[src/rtl/syn_array_seq.sv]
// Synapse-array control sequencer: replays a host-loaded program of step words onto the tile control bus.
// Optional multi-pass replay is enabled by defining SYN_SEQ_LOOP_EN (adds i_loop_cnt).
module syn_array_seq #(
    parameter int ROWS      = 8,
    parameter int COLS      = 8,
    parameter int ADDR_DMEM = 8,
    parameter int PROG_AW   = 4
) (
    input  logic                 clk,
    input  logic                 rst,
    input  logic                 i_prog_we,
    input  logic [PROG_AW-1:0]   i_prog_waddr,
    input  logic [31:0]          i_prog_wdata,
    input  logic                 i_start,
    input  logic [ROWS-1:0]      i_row_mask,
    input  logic [COLS-1:0]      i_clm_mask,
    input  logic [ADDR_DMEM-1:0] i_r_base,
    input  logic [ADDR_DMEM-1:0] i_w_base,
`ifdef SYN_SEQ_LOOP_EN
    input  logic [7:0]           i_loop_cnt,
`endif
    output logic [15:0]          o_cfgdat,
    output logic [ROWS-1:0]      o_row_en,
    output logic [COLS-1:0]      o_clm_en,
    output logic                 o_row_rd,
    output logic                 o_clm_rd,
    output logic                 o_rtm_en,
    output logic [ADDR_DMEM-1:0] o_r_addr,
    output logic [ADDR_DMEM-1:0] o_w_addr,
    output logic                 o_busy,
    output logic                 o_done
);

    typedef enum logic [1:0] {S_IDLE, S_FETCH, S_RUN, S_DONE} state_t;

    localparam logic [PROG_AW-1:0] PC_LAST = '1;

    state_t                 r_state, w_state_nxt;
    logic [PROG_AW-1:0]     r_pc;
    // Reserved bits [1:0] are never stored: word bit n lives at storage bit n-2.
    logic [29:0]            r_mem [2**PROG_AW];
    logic [29:0]            r_word;
    logic [7:0]             r_cnt;
    logic [ROWS-1:0]        r_row_mask;
    logic [COLS-1:0]        r_clm_mask;
    logic [ADDR_DMEM-1:0]   r_raddr;
    logic [ADDR_DMEM-1:0]   r_waddr;
    logic [29:0]            w_rd_word;
    logic                   w_accept;
    logic                   w_step_end;
    logic                   w_pass_end;
    logic                   w_more_pass;
    logic                   w_unused_rsvd;

    assign w_unused_rsvd = ^i_prog_wdata[1:0];
    assign w_rd_word     = r_mem[r_pc];
    assign w_accept      = (r_state == S_IDLE) && i_start;
    assign w_step_end    = (r_state == S_RUN) && (r_cnt == 8'd0);
    assign w_pass_end    = r_word[2] || (r_pc == PC_LAST);

`ifdef SYN_SEQ_LOOP_EN
    logic [7:0] r_loop;
    assign w_more_pass = (r_loop != 8'd0);

    always_ff @(posedge clk) begin
        if (rst)
            r_loop <= 8'd0;
        else if (w_accept)
            r_loop <= i_loop_cnt;
        else if (w_step_end && w_pass_end && w_more_pass)
            r_loop <= r_loop - 8'd1;
    end
`else
    assign w_more_pass = 1'b0;
`endif

    always_ff @(posedge clk) begin
        if (i_prog_we && (r_state == S_IDLE))
            r_mem[i_prog_waddr] <= i_prog_wdata[31:2];
    end

    always_ff @(posedge clk) begin
        if (rst) begin
            r_state    <= S_IDLE;
            r_pc       <= '0;
            r_word     <= '0;
            r_cnt      <= 8'd0;
            r_row_mask <= '0;
            r_clm_mask <= '0;
            r_raddr    <= '0;
            r_waddr    <= '0;
        end else begin
            r_state <= w_state_nxt;
            if (w_accept) begin
                r_pc       <= '0;
                r_row_mask <= i_row_mask;
                r_clm_mask <= i_clm_mask;
                r_raddr    <= i_r_base;
                r_waddr    <= i_w_base;
            end else if (w_step_end) begin
                r_pc <= w_pass_end ? '0 : r_pc + PROG_AW'(1);
            end
            if (r_state == S_FETCH) begin
                r_word <= w_rd_word;
                r_cnt  <= w_rd_word[13:6];
            end else if (r_state == S_RUN) begin
                r_cnt <= r_cnt - 8'd1;
                if (r_word[1])
                    r_raddr <= r_raddr + ADDR_DMEM'(1);
                if (r_word[0])
                    r_waddr <= r_waddr + ADDR_DMEM'(1);
            end
        end
    end

    always_comb begin
        w_state_nxt = r_state;
        o_cfgdat    = '0;
        o_row_en    = '0;
        o_clm_en    = '0;
        o_row_rd    = 1'b0;
        o_clm_rd    = 1'b0;
        o_rtm_en    = 1'b0;
        case (r_state)
            S_IDLE:  if (i_start) w_state_nxt = S_FETCH;
            S_FETCH: w_state_nxt = S_RUN;
            S_RUN: begin
                o_cfgdat = r_word[29:14];
                o_row_en = r_row_mask;
                o_clm_en = r_clm_mask;
                o_row_rd = r_word[5];
                o_clm_rd = r_word[4];
                o_rtm_en = r_word[3];
                if (w_step_end)
                    w_state_nxt = (w_pass_end && !w_more_pass) ? S_DONE : S_FETCH;
            end
            S_DONE:  w_state_nxt = S_IDLE;
            default: w_state_nxt = S_IDLE;
        endcase
    end

    assign o_r_addr = r_raddr;
    assign o_w_addr = r_waddr;
    assign o_busy   = (r_state != S_IDLE);
    assign o_done   = (r_state == S_DONE);

endmodule

[config.mk]
export PLATFORM = ihp-sg13g2
export DESIGN_NAME = syn_array_seq
export DESIGN_NICKNAME = d
export VERILOG_FILES = /design/src/rtl/syn_array_seq.sv
export SDC_FILE = /design/constraint.sdc
export NUM_CORES = 1
export LEC_CHECK = 0
export ABC_AREA = 1
export BUFFER_PORTS_ARGS = -buffer_cell sg13g2_buf_2
export CAP_MARGIN = 20
export CORE_MARGIN = 22
export CORE_UTILIZATION = 55
export CTS_CLUSTER_SIZE = 8
export DETAILED_ROUTE_END_ITERATION = 8
export PLACE_DENSITY = 0.78
export SETUP_SLACK_MARGIN = 0.05
export SYNTH_ARGS = -nofsm -noshare
export SYNTH_HDL_FRONTEND = slang
export SYNTH_SLANG_ARGS = --single-unit
[constraint.sdc]
create_clock -name clk -period 1.2 [get_ports clk]
set_input_delay 0.06 -clock clk [delete_from_list [all_inputs] [get_ports clk]]
set_output_delay 0.06 -clock clk [all_outputs]
set_load 0.02 [all_outputs]
==> flow_summary.toml <==
[synthesis]
netlist_area_mm2 = 0.0487
syn_avg_cell_area_um2 = 15.8
synth-seq-cells = 552
yosysTopAreaCellShare_pct = 55.6
yosys.area.top_type = "dfrbpq_1"
yosysSeqAreaShare_pct = 55.6
yosys_warnings = 1
synth_cells = 3082
ys_top_cells_by_area = "dfrbpq_1, o21ai_1, nand2_1, a21oi_1, buf_4"
ys_types = 28

[drt]
postRouteAntennaNets = 0
vias = 30500
drc_errors = 0
via_per_inst = 7.14
dr.first_iter.drc_count = 4022
finalWirelength_um = 166000
routedWlPerCell_um = 38.8
dr.pass1.iters = 5

[run_status]
violations = "max-fanout violations, negative setup slack"
outcome = "finished, violations left"

[setup_path]
ff2ff_setup_slack_ps = -340
path_buf_inv = 5
cp_common_cell = "buf_4"
path_cells = "inv_8 -> buf_16 -> buf_4 -> buf_4 -> o21ai_1 -> a21oi_1 -> o21ai_1 -> nand3_1 -> buf_4 -> a21oi_2"
crit_fanout = 7
critPathSlowestCell = "dfrbpq_2"
max_stage_delay_ps = 270
critPathArrivalTime_ps = 1740
reg2regPathDepth = 10
criticalPathCategory = "register to register"
setup.worst_path.start_class = "register"
cp_data_required_time_ps = 1400
cp-end-kind = "register"
crit_family = "compound AO/OA/AOI/OAI gates"
crit_cells = 10

[grt]
grt_usage_pct = 13.3
first_global_vias = 24700
grt_pass1_wl_um = 182000
grt_max_degree = 17
antenna_found_initial = 0
grt_overflow = 0

[sta]
fin_ws_ps = -336
finalHoldViolCount = 0
max_freq_mhz = 651
worst_slew_pin_slew_ps = 374
finalSetupViolations = 566
finalCritPeriodShare_pct = 128
grt_setup_unrepaired = "true"
fin_setup_tns_ps = -81440
relSlewSlack_pct = 85.1
final.min_clock_period_ps = 1540
finClkSkew_ps = 15.6
drv_slew = 0
drv_fanout = 1

[die]
die_x_um = 341
die_y_um = 341
fp.coreArea_mm2 = 0.0876
io_pins = 125
dieArea_mm2 = 0.117
n_tap_cell = 0
rows = 78
start_util_pct = 55.5

[finish]
antennaDiodeCount = 0
fin_cells = 4279
area_growth_pct = 47.0
layout_common_cells = "o21ai_1, tiehi, dfrbpq_1"
final_common_cell = "o21ai_1"
nets = 4342
final_layout_size_suffix_gt1_share_pct = 22.3
finalInstanceArea_mm2 = 0.0715

[clocking]
clk_pin_slew_ps = 30
clock-sinks = 552
root_buffer = "buf_16"
cts_buffer_depth = 3
cts_made_buffers = 86
h-tree-depth = 4
worstSkewPairLatency_ps = 340
cts_tree = "built"

[placed_design]
dpl.hpwl_um = 78500
postPlaceCellArea_mm2 = 0.0572
port_buffers = 122
finalWeightedCongestion = 0.560
dp.cells = 4012

[job]
drv_cap = 0

[power_and_ir_drop]
seq_power_share_pct = 55.6
vdd.ir_drop.worst_mv = 21.9
p_leak_nw = 1890
power.net_switching_w = 0.0140
sw_frac_of_total_pct = 23.0
p_int_w = 0.0469
pwr_density_cell_mw_per_mm2 = 851
pwr-share-clk_pct = 29.7
combPwrFrac_pct = 14.7

[min_path]
hold_class = "input port to register"
whs_path_depth = 3
worst register-to-register path, stage delays in order, from the launching register on:
cell and delay, ps:
dfrbpq_2 270, inv_8 70, buf_16 90, buf_4 80, buf_4 90, o21ai_1 120
a21oi_1 90, o21ai_1 230, nand3_1 180, buf_4 130, a21oi_2 60
registers in the layout, summed over array words and instances (netlist names), named ones only:
register and flops:
r_row_mask 8, r_clm_mask 8, o_w_addr 8, r_mem 480
o_r_addr 8, r_word 22, r_pc 4, r_cnt 8
r_state 2
what timing repair did:
| item | 4_1_cts | 5_1_grt |
|---|---|---|
| resized for setup | 383 | 502 |
| setup buffers | 37 | 90 |
| gates cloned | 0 | 0 |
| hold buffers | 52 | 0 |
| setup endpoints to repair | 567 | 582 |
| pin swaps | 31 | 92 |
| endpoints found under the hold margin | 73 | 0 |
stage by stage:
step / utilization (%) / power [W] / hold slack [ps] / setup WS, ps
finish: 81.7 / 0.0609 / 5.74 / -336
global route: 81.7 / 0.0621 / -0.786 / -395
CTS: 75.5 / 0.0575 / 0.376 / -116
detailed placement: 65.3 / 0.0395 / 275 / -260
global placement: 65.3 / 0.0391 / 272 / -201
floorplan: - / 0.0372 / 187 / 43.7
power by group through the flow:
stage / Combinational [W] / Sequential, W / Clock (W)
finish: 0.00895 / 0.0338 / 0.0181
global route: 0.00954 / 0.0341 / 0.0185
CTS: 0.00683 / 0.0332 / 0.0174
detailed placement: 0.00618 / 0.0333 / 0
global placement: 0.00589 / 0.0332 / 0
floorplan: 0.00453 / 0.0327 / 0
cell usage after synthesis, drive strengths merged:
master / instances
nand2: 579
tiehi: 1
o21ai: 739
a21oi: 279
nand3b: 7
nor2: 81
nand3: 137
xor2: 2
buf: 280
and2: 10
nor4: 1
a221oi: 3
nand4: 1
dfrbpq: 552
a21o: 22
a22oi: 16
nor3: 15
xnor2: 1
inv: 234
nor2b: 27
nand2b: 95
path summary, 6_finish.rpt:
check                          start                 endpoint
min                 i_prog_wdata[23]   r_mem[3][21]$_DFFE_PP_
max reg2reg                 register  r_word[20]$_SDFFE_PP0P_
min reg2reg  r_mem[13][21]$_DFFE_PP_  r_mem[13][21]$_DFFE_PP_
max                         register  r_word[20]$_SDFFE_PP0P_
logic make-up after synthesis:
kind of cell | share of synthesized area (%)
AO/OA/AOI/OAI | 20.0
other | 0.0149
flip-flops | 55.6
buffers and inverters | 8.89
XOR/XNOR | 0.0895
AND/OR/NAND/NOR | 15.4
final cells by class:
cell class	count	area (um2)
sequential	552	27100
multi-input combinational	2015	18400
timing repair buffer	829	16400
fill	2394	16100
clock buffer	97	4400
tie	552	4010
inverter	234	1310
routing by layer:
layer	wire length (um)	global-route usage (%)	up-vias	part of all wire, %
Metal1	-	-	12500	-
Metal4	29200	1.38	116	18
Metal2	74600	33.6	14600	45
Metal3	61300	19.6	3335	37
Metal5	774	0	-	0.47
No activity file was read; power rests on OpenSTA's default activity.
